===== src/rtl/seq_mult.sv =====
// seq_mult: iterative shift-add multiplier retiring BITS_PER_CYCLE multiplier bits per clock.
// Optional macro SEQ_MULT_SIGNED_EN adds the signed_mode port for two's-complement operands.
module seq_mult #(
  parameter int WIDTH          = 32,
  parameter int BITS_PER_CYCLE = 1
) (
  input  logic                 clk,
  input  logic                 rst_n,
`ifdef SEQ_MULT_SIGNED_EN
  input  logic                 signed_mode,
`endif
  input  logic                 in_valid,
  output logic                 in_ready,
  input  logic [WIDTH-1:0]     a,
  input  logic [WIDTH-1:0]     b,
  output logic                 out_valid,
  input  logic                 out_ready,
  output logic [2*WIDTH-1:0]   product,
  output logic                 busy,
  output logic [1:0]           dbg_state
);
  localparam int BPC   = BITS_PER_CYCLE;
  localparam int STEPS = WIDTH / BPC;
  localparam int CW    = $clog2(STEPS + 1);
  localparam int AW    = WIDTH + BPC;

  typedef enum logic [1:0] {
    IDLE = 2'd0,
    BUSY = 2'd1,
    DONE = 2'd2
  } state_t;

  state_t state, state_nxt;

  logic [WIDTH-1:0]       mcand;
  logic [WIDTH-1:0]       mplier;
  logic [2*WIDTH-1:0]     acc;
  logic [CW-1:0]          cnt;
  logic                   neg;

  logic                   accept;
  logic [WIDTH-1:0]       a_mag;
  logic [WIDTH-1:0]       b_mag;
  logic                   neg_in;
  logic [AW-1:0]          pp;
  logic [AW-1:0]          sum;
  logic [2*WIDTH+BPC-1:0] wide;
  logic [2*WIDTH-1:0]     acc_step;
  logic [2*WIDTH-1:0]     result;

  // Handshakes: a transfer happens on a rising edge where valid && ready are both high.
  // in_valid/a/b are only looked at in IDLE; product/out_valid stay frozen in DONE until out_ready.
  assign accept    = in_valid && in_ready;
  assign dbg_state = state;

`ifdef SEQ_MULT_SIGNED_EN
  // Magnitudes fit in WIDTH unsigned bits, including -2^(WIDTH-1).
  always_comb begin
    a_mag  = a;
    b_mag  = b;
    neg_in = 1'b0;
    if (signed_mode) begin
      if (a[WIDTH-1]) a_mag = -a;
      if (b[WIDTH-1]) b_mag = -b;
      neg_in = a[WIDTH-1] ^ b[WIDTH-1];
    end
  end
`else
  assign a_mag  = a;
  assign b_mag  = b;
  assign neg_in = 1'b0;
`endif

  // One narrow partial product per cycle; the carry lands in the top bit of sum.
  always_comb begin
    pp       = AW'(mcand) * AW'(mplier[BPC-1:0]);
    sum      = AW'(acc[2*WIDTH-1:WIDTH]) + pp;
    wide     = {sum, acc[WIDTH-1:0]};
    acc_step = wide[2*WIDTH+BPC-1:BPC];
    result   = neg ? -acc : acc;
  end

  always_ff @(posedge clk or negedge rst_n) begin
    if (!rst_n) state <= IDLE;
    else        state <= state_nxt;
  end

  always_comb begin
    state_nxt = state;
    in_ready  = 1'b0;
    busy      = 1'b0;
    out_valid = 1'b0;
    case (state)
      IDLE: begin
        in_ready = 1'b1;
        if (in_valid) state_nxt = BUSY;
      end
      BUSY: begin
        busy = 1'b1;
        if (cnt == '0) state_nxt = DONE;
      end
      DONE: begin
        out_valid = 1'b1;
        if (out_ready) state_nxt = IDLE;
      end
      default: state_nxt = IDLE;
    endcase
  end

  // The cycle after the last iteration (counter at zero) publishes the result.
  always_ff @(posedge clk or negedge rst_n) begin
    if (!rst_n) begin
      mcand   <= '0;
      mplier  <= '0;
      acc     <= '0;
      cnt     <= '0;
      neg     <= 1'b0;
      product <= '0;
    end else if (accept) begin
      mcand  <= a_mag;
      mplier <= b_mag;
      acc    <= '0;
      cnt    <= CW'(STEPS);
      neg    <= neg_in;
    end else if (busy) begin
      if (cnt != '0) begin
        acc    <= acc_step;
        mplier <= mplier >> BPC;
        cnt    <= cnt - CW'(1);
      end else begin
        product <= result;
      end
    end
  end

endmodule

===== config.mk =====
export PLATFORM = ihp-sg13g2
export DESIGN_NAME = seq_mult
export DESIGN_NICKNAME = d
export VERILOG_FILES = /design/src/rtl/seq_mult.sv
export SDC_FILE = /design/constraint.sdc
export NUM_CORES = 1
export LEC_CHECK = 0
export ABC_CLOCK_PERIOD_IN_PS = 2740
export BUFFER_PORTS_ARGS = -buffer_cell sg13g2_buf_4
export CORE_UTILIZATION = 56
export CTS_CLUSTER_SIZE = 7
export DETAILED_ROUTE_END_ITERATION = 12
export GPL_ROUTABILITY_DRIVEN = 0
export MAX_ROUTING_LAYER = Metal4
export PLACE_DENSITY = 0.87
export RECOVER_POWER = 50
export SETUP_SLACK_MARGIN = 0.05
export SLEW_MARGIN = 20
export SYNTH_ARGS = -nofsm -noshare
export SYNTH_HDL_FRONTEND = slang
export SYNTH_SLANG_ARGS = --single-unit

===== constraint.sdc =====
create_clock -name clk -period 2.74 [get_ports clk]
set_clock_uncertainty 0.2 [all_clocks]
set_input_delay 0.411 -clock clk [delete_from_list [all_inputs] [get_ports clk]]
set_output_delay 0.411 -clock clk [all_outputs]
set_load 0.05 [all_outputs]

==> results.txt, run 1 <==
- The number of antenna diodes in the final layout is 0.
- CP max stage delay: 260 ps
- sg13g2_dfrbpq_1 is the most common cell in the netlist.
- For hold timing, the worst endpoint is mcand[26]$_DFFE_PN0P_.
* Clock H-tree levels: 5
- Part of the Yosys area used for sequential elements: 47.85%
- Wire length on Metal2: 21550 um
- For this design the static power due to leakage is 923.7 nW.
- The routed design has 41650 um of wire.
- The detail route stage leaves a number of antenna-violating nets equal to 0.
* Count of input and output buffers: 136
- The first detailed-routing pass ran for 5 iterations.
- Metal3 wire length: 17930 um
- Horizontal extent of the die: 226.2 um
- End of the worst register-to-register path: acc[44]$_DFFE_PN0P_
* Vias in the first global route: 9863
- The kind of cell with the highest combined delay along the critical path is simple AND/OR/NAND/NOR gates.
- By count the netlist is led by sg13g2_dfrbpq_1, sg13g2_o21ai_1, sg13g2_nand2_1.
- Sum of Metal4 wire segment lengths after detailed routing: 2167 um
- Max-fanout violation count: 1
- Hold Fails Final Rpt: 0
- Synthesis instantiated 33 different standard cells from the library.
- Worst Hold Depth: 3
* Maximum resistive drop on vdd: 17.53 mV
- The number of nets handed over by synthesis was 1340.
- Post-Place Cells: 1430
- Entering global routing, the biggest net connects 17 pins.
* Critical path startpoint category: flop
- Overall via count from detail_route: 9992
* Arrival time at the worst endpoint: 2540 ps
- In the routed layout, each cell is associated on average with a via count of 6.493.
- The final reports fail on fanout limit.
- The first global-routing pass estimated 65480 um of wire.
- Number of remaining DRC errors: 0
- For the final routed database, the setup TNS stands at 0 ps.
* Antenna violations before repair: 0
- Synthesis produced 1272 cells.
* Worst reg-to-reg setup slack: 240 ps
- The worst register-to-register path has a depth of 12.
* TAP cells: 0
* Number of buffers inserted during clock tree synthesis: 49
* Maximum Capacitance Violations: 0
- Post-route non-filler standard cell count: 1539
- Worst path slowest cell: sg13g2_nand3_1
* Slew margin rel.: 87.10%
- Starting utilization of the core area: 56.86%
- The floorplan step defined a die boundary enclosing 51180 um2.
- Setup repair after global routing left no endpoint under its margin.
* Synth warn: 1
- At the pin with the least slew margin, the transition time is 323.5 ps.
- Relative to the synthesized area, the layout overhead comes to 19.30%.
* Area used by multi-input combinational logic: 9028 um2
- At the placement stage, the worst setup path has a slack of 164.0 ps.
- Hold is met by 22.70 ps.
- Ports: 137
* CP Cell Sequence: buf_2 -> inv_1 -> buf_1 -> nor3_1 -> a22oi_1 -> nand3_1 -> a221oi_1 -> nand3_1 -> nand3_1 -> xor2_1 -> nor3_1 -> or4_1
- Yosys top cell area share: 47.85%
- The clock period could shrink to 2496 ps.
- Top cells by area, synth: sg13g2_dfrbpq_1, sg13g2_mux2_1, sg13g2_o21ai_1
- The clock passes through at most 3 buffers.
* Pins Over Slew Limit: 0
* Final Net Count: 1601
* Req. time, crit path: 2790 ps
- The root buffer cell chosen for the clock tree is sg13g2_buf_8.
- Synthesized area per cell: 16.10 um2
- Sequential cell area: 9798 um2
- Die Height: 226.2 um
- Setup ws final: 244.0 ps
- In this run the worst path has a maximum fanout of 8.
- Fraction of layout instances using a drive strength above 1: 11.24%
* Number of flip-flops and latches in the synthesized netlist: 200
* Detail-routed net length per standard cell: 27.06 um
- Skew-Pair Late Insertion Delay: 370 ps
- Setup violations remaining at the end of the flow were counted as 0.
* Number of inserted filler cells in the final layout: 1588
- In this run the most critical hold path is launched from a[26].
- The critical path is of the reg2reg type.
- Core region area: 36020 um2
- Global routing usage summed across all routing layers: 14.76%
* Count of routing violations after the opening detailed-route iteration: 860
- Clock-pin slew was measured on the worst setup and hold paths at 30 ps.
* Ratio of total power to cell area: 583.3 nW/um2
- Gr ovfl total: 0
- FF-to-FF Start: mplier[0]$_DFFE_PN0P_
- Main synth FF type: sg13g2_dfrbpq_1
* Number of sinks handled by clock tree synthesis: 200
- Result of the run: finished with violations
- Nature of the critical path endpoint: flop
- Syn Std Cell Area: 20480 um2
- Post-synthesis cell type with the largest combined area: sg13g2_dfrbpq_1
- Crit path top cell by count: sg13g2_nand3_1
- Timing-limited maximum frequency: 0.4006 GHz
* HPWL reported at the end of detailed placement: 30070 um
- The number of buffers and inverters on the critical path is 3.
- After floorplanning, the core was divided into 50 placement rows.
* Period utilisation layout: 91.10%
* Clock tree from TritonCTS: done
* Worst hold path class: in2reg
-- placed cells by master (no fill, tap or decap) --
cell and n:
sg13g2_nand3b_1 5, sg13g2_dlygate4sd3_1 45, sg13g2_nand2b_1 10, sg13g2_nor4_2 2, sg13g2_and4_1 1, sg13g2_nor2b_1 13, sg13g2_and2_1 59, sg13g2_a21o_1 13
sg13g2_xnor2_1 40, sg13g2_or3_1 5, sg13g2_buf_2 14, sg13g2_mux2_1 86, sg13g2_o21ai_1 168, sg13g2_nand2_2 1, sg13g2_nand2_1 109, sg13g2_a21oi_1 74
sg13g2_buf_4 104, sg13g2_and3_1 10, sg13g2_or2_1 11, sg13g2_a221oi_1 14, sg13g2_nand3_1 90, sg13g2_nor4_1 9, sg13g2_or4_1 6, sg13g2_buf_16 16
sg13g2_dfrbpq_1 200, sg13g2_a22oi_1 27, sg13g2_a21oi_2 3, sg13g2_nor3_1 20, sg13g2_nor2_1 62, sg13g2_buf_8 33, sg13g2_nand4_1 15, sg13g2_xor2_1 16
sg13g2_buf_1 178, sg13g2_inv_1 80
-- how the worst max path moves through the flow --
stage,start,end,depth (start not counted)
global route,acc[33]$_DFFE_PN0P_,acc[53]$_DFFE_PN0P_,13
global placement,acc[33]$_DFFE_PN0P_,acc[56]$_DFFE_PN0P_,11
CTS,mcand[7]$_DFFE_PN0P_,acc[63]$_DFFE_PN0P_,11
finish,mplier[0]$_DFFE_PN0P_,acc[44]$_DFFE_PN0P_,12
floorplan,mcand[5]$_DFFE_PN0P_,acc[63]$_DFFE_PN0P_,14
detailed placement,acc[33]$_DFFE_PN0P_,acc[56]$_DFFE_PN0P_,11
-- final cells by class --
| type | count | share of cell area [%] |
|---|---|---|
| Inverter | 72 | 1.604 |
| Timing Repair Buffer | 341 | 15.00 |
| Clock buffer | 49 | 6.157 |
| Sequential cell | 200 | 40.11 |
| Multi-Input combinational cell | 869 | 36.96 |
| Clock inverter | 8 | 0.1783 |
-- flip-flops by register name, summed over array words and instances (netlist names) --
signal     count
dbg_state      2
acc           64
product       64
cnt            6
mplier        32
mcand         32
-- power by group --
group	internal, mW	total [mW]	switching (mW)
clock network	1.74	2.63	0.884
registers	5.73	6.50	0.765
logic	2.04	5.13	3.08
-- worst register-to-register path, stage by stage (launching register included) --
cell and delay [ps]:
sg13g2_dfrbpq_1 220, sg13g2_buf_2 140, sg13g2_inv_1 100, sg13g2_buf_1 230, sg13g2_nor3_1 180, sg13g2_a22oi_1 110, sg13g2_nand3_1 200, sg13g2_a221oi_1 180
sg13g2_nand3_1 260, sg13g2_nand3_1 190, sg13g2_xor2_1 140, sg13g2_nor3_1 50, sg13g2_or4_1 180
-- cell families after synthesis --
group	Yosys count	share of synthesized area, %
AO/OA/AOI/OAI	299	14.14
XOR/XNOR	56	3.970
buffers and inverters	203	8.090
flip-flops	200	47.85
multiplexers	86	7.620
AND/OR/NAND/NOR	428	18.33
-- layer usage --
layer   share of wire (%)  global-route usage, %
Metal2                 52                  27.16
Metal3                 43                  16.20
Metal4                5.2                 0.4962
Metal5                  0                      -
-- through the flow --
step,power [mW],util [%],cell area [um2]
global placement,11.39,61.97,22320
global route,15.00,67.83,24430
detailed placement,11.60,61.97,22320
CTS,14.30,67.94,24470
finish,14.25,67.83,24430
floorplan,10.30,-,20480
-- what timing repair did --
item                                    in CTS  in global routing
setup buffers                                0                  7
hold buffers                                37                  8
endpoints found under the setup margin       0                 10
resized for setup                            0                  1
endpoints found under the hold margin       37                  8
Power figures use the tool's default switching activity.
==> run 2: changes to the inputs <==
--- a/config.mk
+++ b/config.mk
@@ -5,6 +5,7 @@
 export SDC_FILE = /design/constraint.sdc
 export NUM_CORES = 1
 export LEC_CHECK = 0
+export ABC_AREA = 1
 export ABC_CLOCK_PERIOD_IN_PS = 2740
 export BUFFER_PORTS_ARGS = -buffer_cell sg13g2_buf_4
 export CORE_UTILIZATION = 56
@@ -12,7 +13,7 @@
 export DETAILED_ROUTE_END_ITERATION = 12
 export GPL_ROUTABILITY_DRIVEN = 0
 export MAX_ROUTING_LAYER = Metal4
-export PLACE_DENSITY = 0.87
+export PLACE_DENSITY = 0.88
 export RECOVER_POWER = 50
 export SETUP_SLACK_MARGIN = 0.05
 export SLEW_MARGIN = 20
==> run 2 against run 1 <==
The flow still finishes with violations (fanout limit). Die area fell by 15%. Fmax shrank 6.6%. Sequential power decreased by 4.8%. Critical path depth increased by 24. Total power down 7.4%. Critical path type unchanged. Largest cell class unchanged. Largest power group unchanged.
==> results.txt, run 2 <==
- Multiplexer area fraction after synthesis: 0.7484% (was 7.620%)
- The total detailed-routing wirelength came to 33470 um (was 41650 um).
- Global-route wire length before repair: 52340 um (was 65480 um)
* Part of the Yosys area used for sequential elements: 57.73% (was 47.85%)
* Slew margin rel.: 87.18% (was 87.10%)
* Syn Std Cell Area: 16970 um2 (was 20480 um2)
- The source of the critical timing path is mplier[0]$_DFFE_PN0P_ (unchanged).
- Detail-routed net length per standard cell: 24.22 um (was 27.06 um)
* XOR/XNOR Fraction of Synth Area: 0.4277% (was 3.970%)
- The count of maximum capacitance violations is 0 (unchanged).
- The dominant combinational cell family by area after synthesis is simple AND/OR/NAND/NOR gates (unchanged).
- Antenna violations before repair: 0 (unchanged)
- The leakage power was 684.6 nW (was 923.7 nW).
- Registers with the most flip-flops: acc (64), product (64) (unchanged)
- Fin util: 72.27% (was 67.83%)
- The global-route usage over all layers is 13.76% (was 14.76%).
- Critical path startpoint category: flop (unchanged)
* Area Overhead vs Synth: 25.85% (was 19.30%)
- The number of distinct standard cells referenced by the synthesized netlist was 25 (was 33).
- The capture point of the worst reg-to-reg path is acc[62]$_DFFE_PN0P_ (was acc[44]$_DFFE_PN0P_).
- The total number of vias is 8311 (was 9992).
- The leading cell type in the layout, fill and taps excluded was sg13g2_dfrbpq_1 (unchanged).
- The top achievable clock speed came to 0.3742 GHz (was 0.4006 GHz).
- The DRC violation count after routing was 0 (unchanged).
* Req. time, crit path: 2800 ps (was 2790 ps)
- The final setup violation count was 0 (unchanged).
* Clock-pin slew on the worst setup and hold paths: 30 ps (about the same)
- Synthesized area per cell: 15.92 um2 (was 16.10 um2)
* Ports: 137 (unchanged)
- Ant diodes: 0 (unchanged)
- The arrival time of data at the critical path endpoint came to 2730 ps (was 2540 ps).
- Vias in the first global route: 8208 (was 9863)
- The slowest cell on the critical path is sg13g2_dfrbpq_2 (was sg13g2_nand3_1).
* Synth warn: 1 (unchanged)
- Main synth FF type: sg13g2_dfrbpq_1 (unchanged)
* Core region area: 29560 um2 (was 36020 um2)
* CP max stage delay: 210 ps (was 260 ps)
* Count of routing violations after the opening detailed-route iteration: 392 (was 860)
- Crit path top cell by count: sg13g2_nand2_2 (was sg13g2_nand3_1)
- Top cells by area, synth: sg13g2_dfrbpq_1, sg13g2_o21ai_1, sg13g2_nand2_1 (was sg13g2_dfrbpq_1, sg13g2_mux2_1, sg13g2_o21ai_1).
* Worst reg-to-reg setup slack: 70 ps (was 240 ps)
* Number of cells on the worst reg-to-reg path: 36 (was 12)
- FF-to-FF Start: mplier[0]$_DFFE_PN0P_ (unchanged)
- Violated checks: fanout limit (unchanged)
- Skew-Pair Late Insertion Delay: 380 ps (was 370 ps)
- The count of filler cells inserted in the layout was 1267 (was 1588).
- The power density over the cells was 617.9 nW/um2 (was 583.3 nW/um2).
- The worst hold path cell count came to 3 (unchanged).
* TAP cells: 0 (unchanged)
* Synthesized instance count: 1066 (was 1272)
- The tightest hold margin came to 18.63 ps (was 22.70 ps).
- Horizontal extent of the die: 209.1 um (was 226.2 um)
- Worst hold path class: in2reg (unchanged)
- The count of nets left with antenna violations after detail routing came to 0 (unchanged).
* Hold Fails Final Rpt: 0 (unchanged)
- The number of synthesized register bits is 200 (unchanged).
- The type of the worst setup path is reg2reg (unchanged).
- The highest ir drop seen on vdd is 12.60 mV (was 17.53 mV).
* Setup repair after global routing missed its margin: true (was false)
- The number of buffers added on ports was 136 (unchanged).
- Maximum count of clock buffers along a single path: 3 (unchanged)
* Destination of the critical timing path: acc[62]$_DFFE_PN0P_ (was acc[44]$_DFFE_PN0P_)
* Yosys top cell area share: 57.73% (was 47.85%)
* Result of the run: finished with violations (unchanged)
* Pins Over Slew Limit: 0 (unchanged)
- The buffer type at the clock tree root is sg13g2_buf_8 (unchanged).
- The compound-cell area share of the yosys netlist was 16.71% (was 14.14%).
- The initial cell density of the core is 57.42% (was 56.86%).
- Most frequent cells in the layout: sg13g2_dfrbpq_1, sg13g2_o21ai_1, sg13g2_buf_1, sg13g2_nand2_1, sg13g2_inv_1 (was sg13g2_dfrbpq_1, sg13g2_buf_1, sg13g2_o21ai_1, sg13g2_nand2_1, sg13g2_buf_4)
- Fraction of layout instances using a drive strength above 1: 15.34% (was 11.24%)
- Period utilisation layout: 97.53% (was 91.10%)
- The post-synthesis cell type with the largest combined area is sg13g2_dfrbpq_1 (unchanged).
- The maximum fanout along the worst path was 6 (was 8).
- Number of placement rows: 45 (was 50)
- The most frequent cell after synthesis is sg13g2_dfrbpq_1 (unchanged).
- Simple logic cell fraction of the synthesized area: 16.88% (was 18.33%)
- Worst Max-Slew Pin Slew: 321.4 ps (was 323.5 ps)
- The total die area is 43720 um2 (was 51180 um2).
- The final global-route overflow total came to 0 (unchanged).
- Maximum number of pins on one net before global-route repair: 17 (unchanged)
* Clock H-tree levels: 5 (unchanged)
- The TritonCTS clock tree was done (unchanged).
- Die Height: 209.1 um (was 226.2 um)
* Number of sinks handled by clock tree synthesis: 200 (unchanged)
* Detailed-route vias per instance: 6.014 (was 6.493)
* List of most frequent post-synthesis cells: sg13g2_dfrbpq_1, sg13g2_o21ai_1, sg13g2_nand2_1 (unchanged)
* TritonRoute pass-1 iters: 5 (unchanged)
* HPWL reported at the end of detailed placement: 24270 um (was 30070 um)
- The kind of capture point of the worst setup path was a flop (unchanged).
* Crit path time final: 2672 ps (was 2496 ps)
- Final Net Count: 1444 (was 1601)
- Max-fanout violation count: 1 (unchanged)
- Syn nets: 1134 (was 1340)
- The number of buffers created by CTS was 49 (unchanged).
==> run 2: final cells by class <==
| cell class | count | area (um2) | share of cell area [%] |
|---|---|---|---|
| multi-input cells | 673 | 5989 | 28.04 |
| inverters | 139 | 771.1 | 3.610 |
| clock inverters | 8 | 43.55 | 0.2039 |
| clock buffers | 49 | 1504 | 7.042 |
| flip-flops and latches | 200 | 9800 | 45.88 |
| repair buffers | 313 | 3251 | 15.22 |
==> run 2: worst min-delay path by stage <==
stage / from / end
2_1_floorplan: acc[0]$_DFFE_PN0P_ / acc[0]$_DFFE_PN0P_
3_3_place_gp: acc[23]$_DFFE_PN0P_ / acc[23]$_DFFE_PN0P_
3_5_place_dp: acc[7]$_DFFE_PN0P_ / acc[7]$_DFFE_PN0P_
4_1_cts: a[7] / mcand[7]$_DFFE_PN0P_
5_1_grt: a[11] / mcand[11]$_DFFE_PN0P_
6_report: a[11] / mcand[11]$_DFFE_PN0P_
==> run 2: logic make-up after synthesis <==
group | after synthesis
flip-flops | 200
buffers and inverters | 193
multiplexers | 7
XOR/XNOR | 5
AO/OA/AOI/OAI | 305
AND/OR/NAND/NOR | 356
==> run 2: power by group <==
part | internal (mW) | switching (mW)
Combinational | 1.50 | 2.89
Sequential | 5.77 | 0.420
Clock | 1.74 | 0.880
Total | 9.01 | 4.19
==> run 2: stage by stage <==
step | power [mW] | worst slack [ps] | cells | area [um2] | setup TNS [ps]
2_1_floorplan | 9.108 | 164.8 | 1066 | 16970 | 0
3_3_place_gp | 10.26 | 76.13 | 1263 | 19280 | 0
3_5_place_dp | 10.40 | -37.58 | 1263 | 19280 | -69.80
4_1_cts | 13.17 | 66.11 | 1366 | 21270 | 0
5_1_grt | 13.88 | -167.0 | 1382 | 21360 | -980.1
6_report | 13.20 | 67.71 | 1382 | 21360 | 0
==> run 2: worst max-delay path, delay by kind of cell, from the launching register on <==
family	cells	cell delay [ps]
and+or+nand+nor	33	1890
DFF	1	210
AOI/OAI and AO/OA	1	130
buffers and inverters	2	120
==> run 2: routing by layer <==
layer   up-vias  GRT usage, %  wire, um
Metal1     4288             -         -
Metal2     3754         26.20     18310
Metal3      269         14.62     13710
Metal4        0        0.2007      1449
Metal5        -             -         0
==> run 2: timing repair <==
action / in CTS / in global routing
hold buffers: 9 / 9
resized for setup: 5 / 23
pin swaps: 5 / 8
endpoints found under the setup margin: 8 / 12
hold endpoints to repair: 9 / 9
setup buffers: 37 / 15
==> run 3: changes to the inputs <==
--- a/config.mk
+++ b/config.mk
@@ -6,7 +6,7 @@
 export NUM_CORES = 1
 export LEC_CHECK = 0
 export ABC_AREA = 1
-export ABC_CLOCK_PERIOD_IN_PS = 2740
+export ABC_CLOCK_PERIOD_IN_PS = 2900
 export BUFFER_PORTS_ARGS = -buffer_cell sg13g2_buf_4
 export CORE_UTILIZATION = 56
 export CTS_CLUSTER_SIZE = 7
==> constraint.sdc (replaced) <==
create_clock -name clk -period 2.9 [get_ports clk]
set_clock_uncertainty 0.2 [all_clocks]
set_input_delay 0.435 -clock clk [delete_from_list [all_inputs] [get_ports clk]]
set_output_delay 0.435 -clock clk [all_outputs]
set_load 0.05 [all_outputs]
==> run 3 against run 2 <==
The run still ends with fanout limit unresolved. Non-clock buffer count fell by 40. Critical path depth fell by 4. Final area fell by 2.5%.
==> results.txt, run 3 (synthesized netlist as in run 2, its figures left out) <==
- CP max stage delay: 230 ps (was 210 ps)
- The actual transition at the worst max-transition pin came to 332.0 ps (was 321.4 ps).
* Arrival time at the worst endpoint: 2890 ps (was 2730 ps)
- Violated checks: fanout limit (unchanged)
* Source of the worst hold timing path: b[31] (was a[11])
- Reg power frac: 47.0% (was 46.9%)
* Leakage power total: 708.4 nW (was 684.6 nW)
* Detailed-route vias per instance: 6.183 (was 6.014)
- Die Height: 209.1 um (unchanged)
- The data required time of the critical path was 2950 ps (was 2800 ps).
- Worst hold margin: 38.82 ps (was 18.63 ps)
* Count of routing violations after the opening detailed-route iteration: 621 (was 392)
- Maximum number of pins on one net before global-route repair: 17 (unchanged)
- The placed wire-length estimate is 24690 um (was 24270 um).
- Global-route wire length before repair: 53030 um (was 52340 um)
* Ratio of total power to cell area: 597.4 nW/um2 (was 617.9 nW/um2)
* FF-to-FF Start: mplier[0]$_DFFE_PN0P_ (unchanged)
- The buffer type at the clock tree root is sg13g2_buf_8 (unchanged).
* Most frequent cells in the layout: sg13g2_dfrbpq_1, sg13g2_o21ai_1, sg13g2_buf_1, sg13g2_nand2_1, sg13g2_inv_1 (unchanged)
- The fraction of layout cells with a size suffix above 1 is 15.13% (was 15.34%).
* Crit path top cell by count: sg13g2_nand2_2 (unchanged)
* Slew margin rel.: 86.76% (was 87.18%)
- The number of top-level pins was 137 (unchanged).
- Crit path time final: 2839 ps (was 2672 ps)
- The final global-route overflow total is 0 (unchanged).
* Core region area: 29560 um2 (unchanged)
* Sequential cell area: 9800 um2 (unchanged)
- Post-route cell area: 20830 um2 (was 21360 um2)
* Worst Path Buf+Inv: 0 (was 2)
- Final total negative setup slack: 0 ps (unchanged)
- Most common cell after layout, fill and taps aside: sg13g2_dfrbpq_1 (unchanged)
- The number of levels in the clock H-tree was 5 (unchanged).
- The count of placed standard cells including taps came to 1260 (was 1263).
- Switching power summed over all nets: 3.988 mW (was 4.186 mW)
- The number of buffers on the longest clock path was 3 (unchanged).
* Antenna violations before repair: 0 (unchanged)
- The switching power as a share of total power is 32.05% (was 31.71%).
- Area Overhead vs Synth: 22.72% (was 25.85%)
* Maximum resistive drop on vdd: 12.53 mV (was 12.60 mV)
* Number of buffers inserted during clock tree synthesis: 49 (unchanged)
* Worst min-delay path endpoint: mplier[31]$_DFFE_PN0P_ (was mcand[11]$_DFFE_PN0P_)
* End of the worst register-to-register path: acc[63]$_DFFE_PN0P_ (was acc[62]$_DFFE_PN0P_)
* Number of cells on the worst reg-to-reg path: 32 (was 36)
- Total power consumption of the routed design: 12.44 mW (was 13.20 mW)
- Final Net Count: 1404 (was 1444)
- Portion of total power attributed to combinational logic: 33.1% (was 33.2%)
* Skew-Pair Late Insertion Delay: 370 ps (was 380 ps)
- Area after DPL: 19250 um2 (was 19280 um2)
- CP Class: reg2reg (unchanged)
- The global-route usage over all layers was 14.03% (was 13.76%).
* Number of remaining DRC errors: 0 (unchanged)
- Internal portion of total power: 8.453 mW (was 9.012 mW)
- The initial cell density of the core is 57.42% (unchanged).
- The total die area was 43720 um2 (unchanged).
- The count of TritonRoute iterations in the first routing pass came to 5 (unchanged).
- The category of cells accounting for the largest share of critical-path delay was simple AND/OR/NAND/NOR gates (unchanged).
* Clock-pin slew on the worst setup and hold paths: 30 ps (about the same)
* Ant diodes: 0 (unchanged)
* Hold Fails Final Rpt: 0 (unchanged)
- Clock tree from TritonCTS: done (unchanged)
* Relative contribution of the clock network to total power: 19.9% (about the same)
* Detail-routed net length per standard cell: 25.30 um (was 24.22 um)
- Number of placement rows: 45 (unchanged)
* Final ANT Viol Nets: 0 (unchanged)
- Post-route non-filler standard cell count: 1342 (was 1382)
- Nature of the critical path endpoint: flop (unchanged)
* Horizontal extent of the die: 209.1 um (unchanged)
- The worst hold path cell count came to 3 (unchanged).
- The class of the tightest hold or removal check is in2reg (unchanged).
- The slowest cell on the critical path was sg13g2_dfrbpq_2 (unchanged).
* Number of sinks handled by clock tree synthesis: 200 (unchanged)
- The final setup violation count came to 0 (unchanged).
* Overall via count from detail_route: 8298 (was 8311)
- Routed WL: 33960 um (was 33470 um)
- The worst reg-to-reg setup slack was 60 ps (was 70 ps).
- The number of buffers added on ports is 136 (unchanged).
* Period utilisation layout: 97.88% (was 97.53%)
- Maximum Capacitance Violations: 0 (unchanged)
- The multi-input logic area came to 5953 um2 (was 5989 um2).
- The count of filler cells inserted in the layout was 1305 (was 1267).
- Crit path max fanout: 6 (unchanged)
- The top achievable clock speed was 0.3523 GHz (was 0.3742 GHz).
* Critical path startpoint category: flop (unchanged)
* Max-fanout violation count: 1 (unchanged)
- Registers with the most flip-flops: acc (64), product (64) (unchanged).
- The number of global-route vias before repair was 8095 (was 8208).
- Result of the run: finished with violations (unchanged).
* Setup repair after global routing missed its margin: true (unchanged)
- The number of well taps was 0 (unchanged).
- The max-slew violation count came to 0 (unchanged).
run 3: changes by cell type in the layout (fill, tap and decap cells not counted), moves of 2 or more:
| cell | before | now |
|---|---|---|
| sg13g2_buf_4 | 107 | 105 |
| sg13g2_buf_1 | 182 | 164 |
| sg13g2_nor3_1 | 20 | 26 |
| sg13g2_nand2_2 | 37 | 40 |
| sg13g2_nand2_1 | 163 | 160 |
| sg13g2_dlygate4sd3_1 | 18 | 0 |
| sg13g2_nor3_2 | 6 | 0 |
run 3: layer usage:
metal	global-route usage (%)	up-vias	wire length, um
Metal5	-	-	0
Metal4	0.6121	0	1936
Metal3	14.47	313	13640
Metal2	26.86	3781	18390
Metal1	-	4204	-
run 3: layout make-up:
cell class              instances  share of cell area (%)
inverters                     139                   3.659
repair buffers                273                   13.28
flip-flops and latches        200                   47.05
clock buffers                  49                   7.222
clock inverters                 8                  0.2091
multi-input cells             673                   28.58
run 3: repair_timing:
action / in CTS / in global routing
setup buffers: 0 / 25
pin swaps: 0 / 7
endpoints found under the hold margin: 0 / 0
gates resized for setup: 3 / 14
hold buffers: 0 / 0
endpoints found under the setup margin: 4 / 9
run 3: worst reg2reg max path: cells and delay by family, from the launching register on:
kind / cells / stage delay, ps
AND/OR/NAND/NOR: 30 / 1970
flip-flops: 1 / 230
AO/OA/AOI/OAI: 2 / 330
run 3: how the worst max path moves through the flow:
stage / slack, ps / depth (start not counted) / to / from
after floorplan: 320 / 33 / acc[63]$_DFFE_PN0P_ / mplier[0]$_DFFE_PN0P_
after global placement: 200 / 36 / acc[62]$_DFFE_PN0P_ / mplier[0]$_DFFE_PN0P_
after detailed placement: 20 / 33 / acc[63]$_DFFE_PN0P_ / mplier[0]$_DFFE_PN0P_
after CTS: 100 / 32 / acc[63]$_DFFE_PN0P_ / mplier[0]$_DFFE_PN0P_
after global routing: -120 / 32 / acc[63]$_DFFE_PN0P_ / mplier[0]$_DFFE_PN0P_
final: 60 / 32 / acc[63]$_DFFE_PN0P_ / mplier[0]$_DFFE_PN0P_
run 3: power groups by stage:
stage / sequential, mW / clock (mW) / combinational [mW]
after floorplan: 6.32 / 0 / 2.29
after global placement: 5.85 / 0 / 3.84
after detailed placement: 5.87 / 0 / 3.99
after CTS: 5.86 / 2.50 / 4.06
after global routing: 5.93 / 2.61 / 4.53
final: 5.85 / 2.48 / 4.11
run 3: metrics by stage:
step / setup slack [ps] / utilization, %
2_1_floorplan: 324.8 / -
3_3_place_gp: 201.7 / 65.14
3_5_place_dp: 22.81 / 65.14
4_1_cts: 105.0 / 70.41
5_1_grt: -117.5 / 70.47
6_report: 61.38 / 70.47
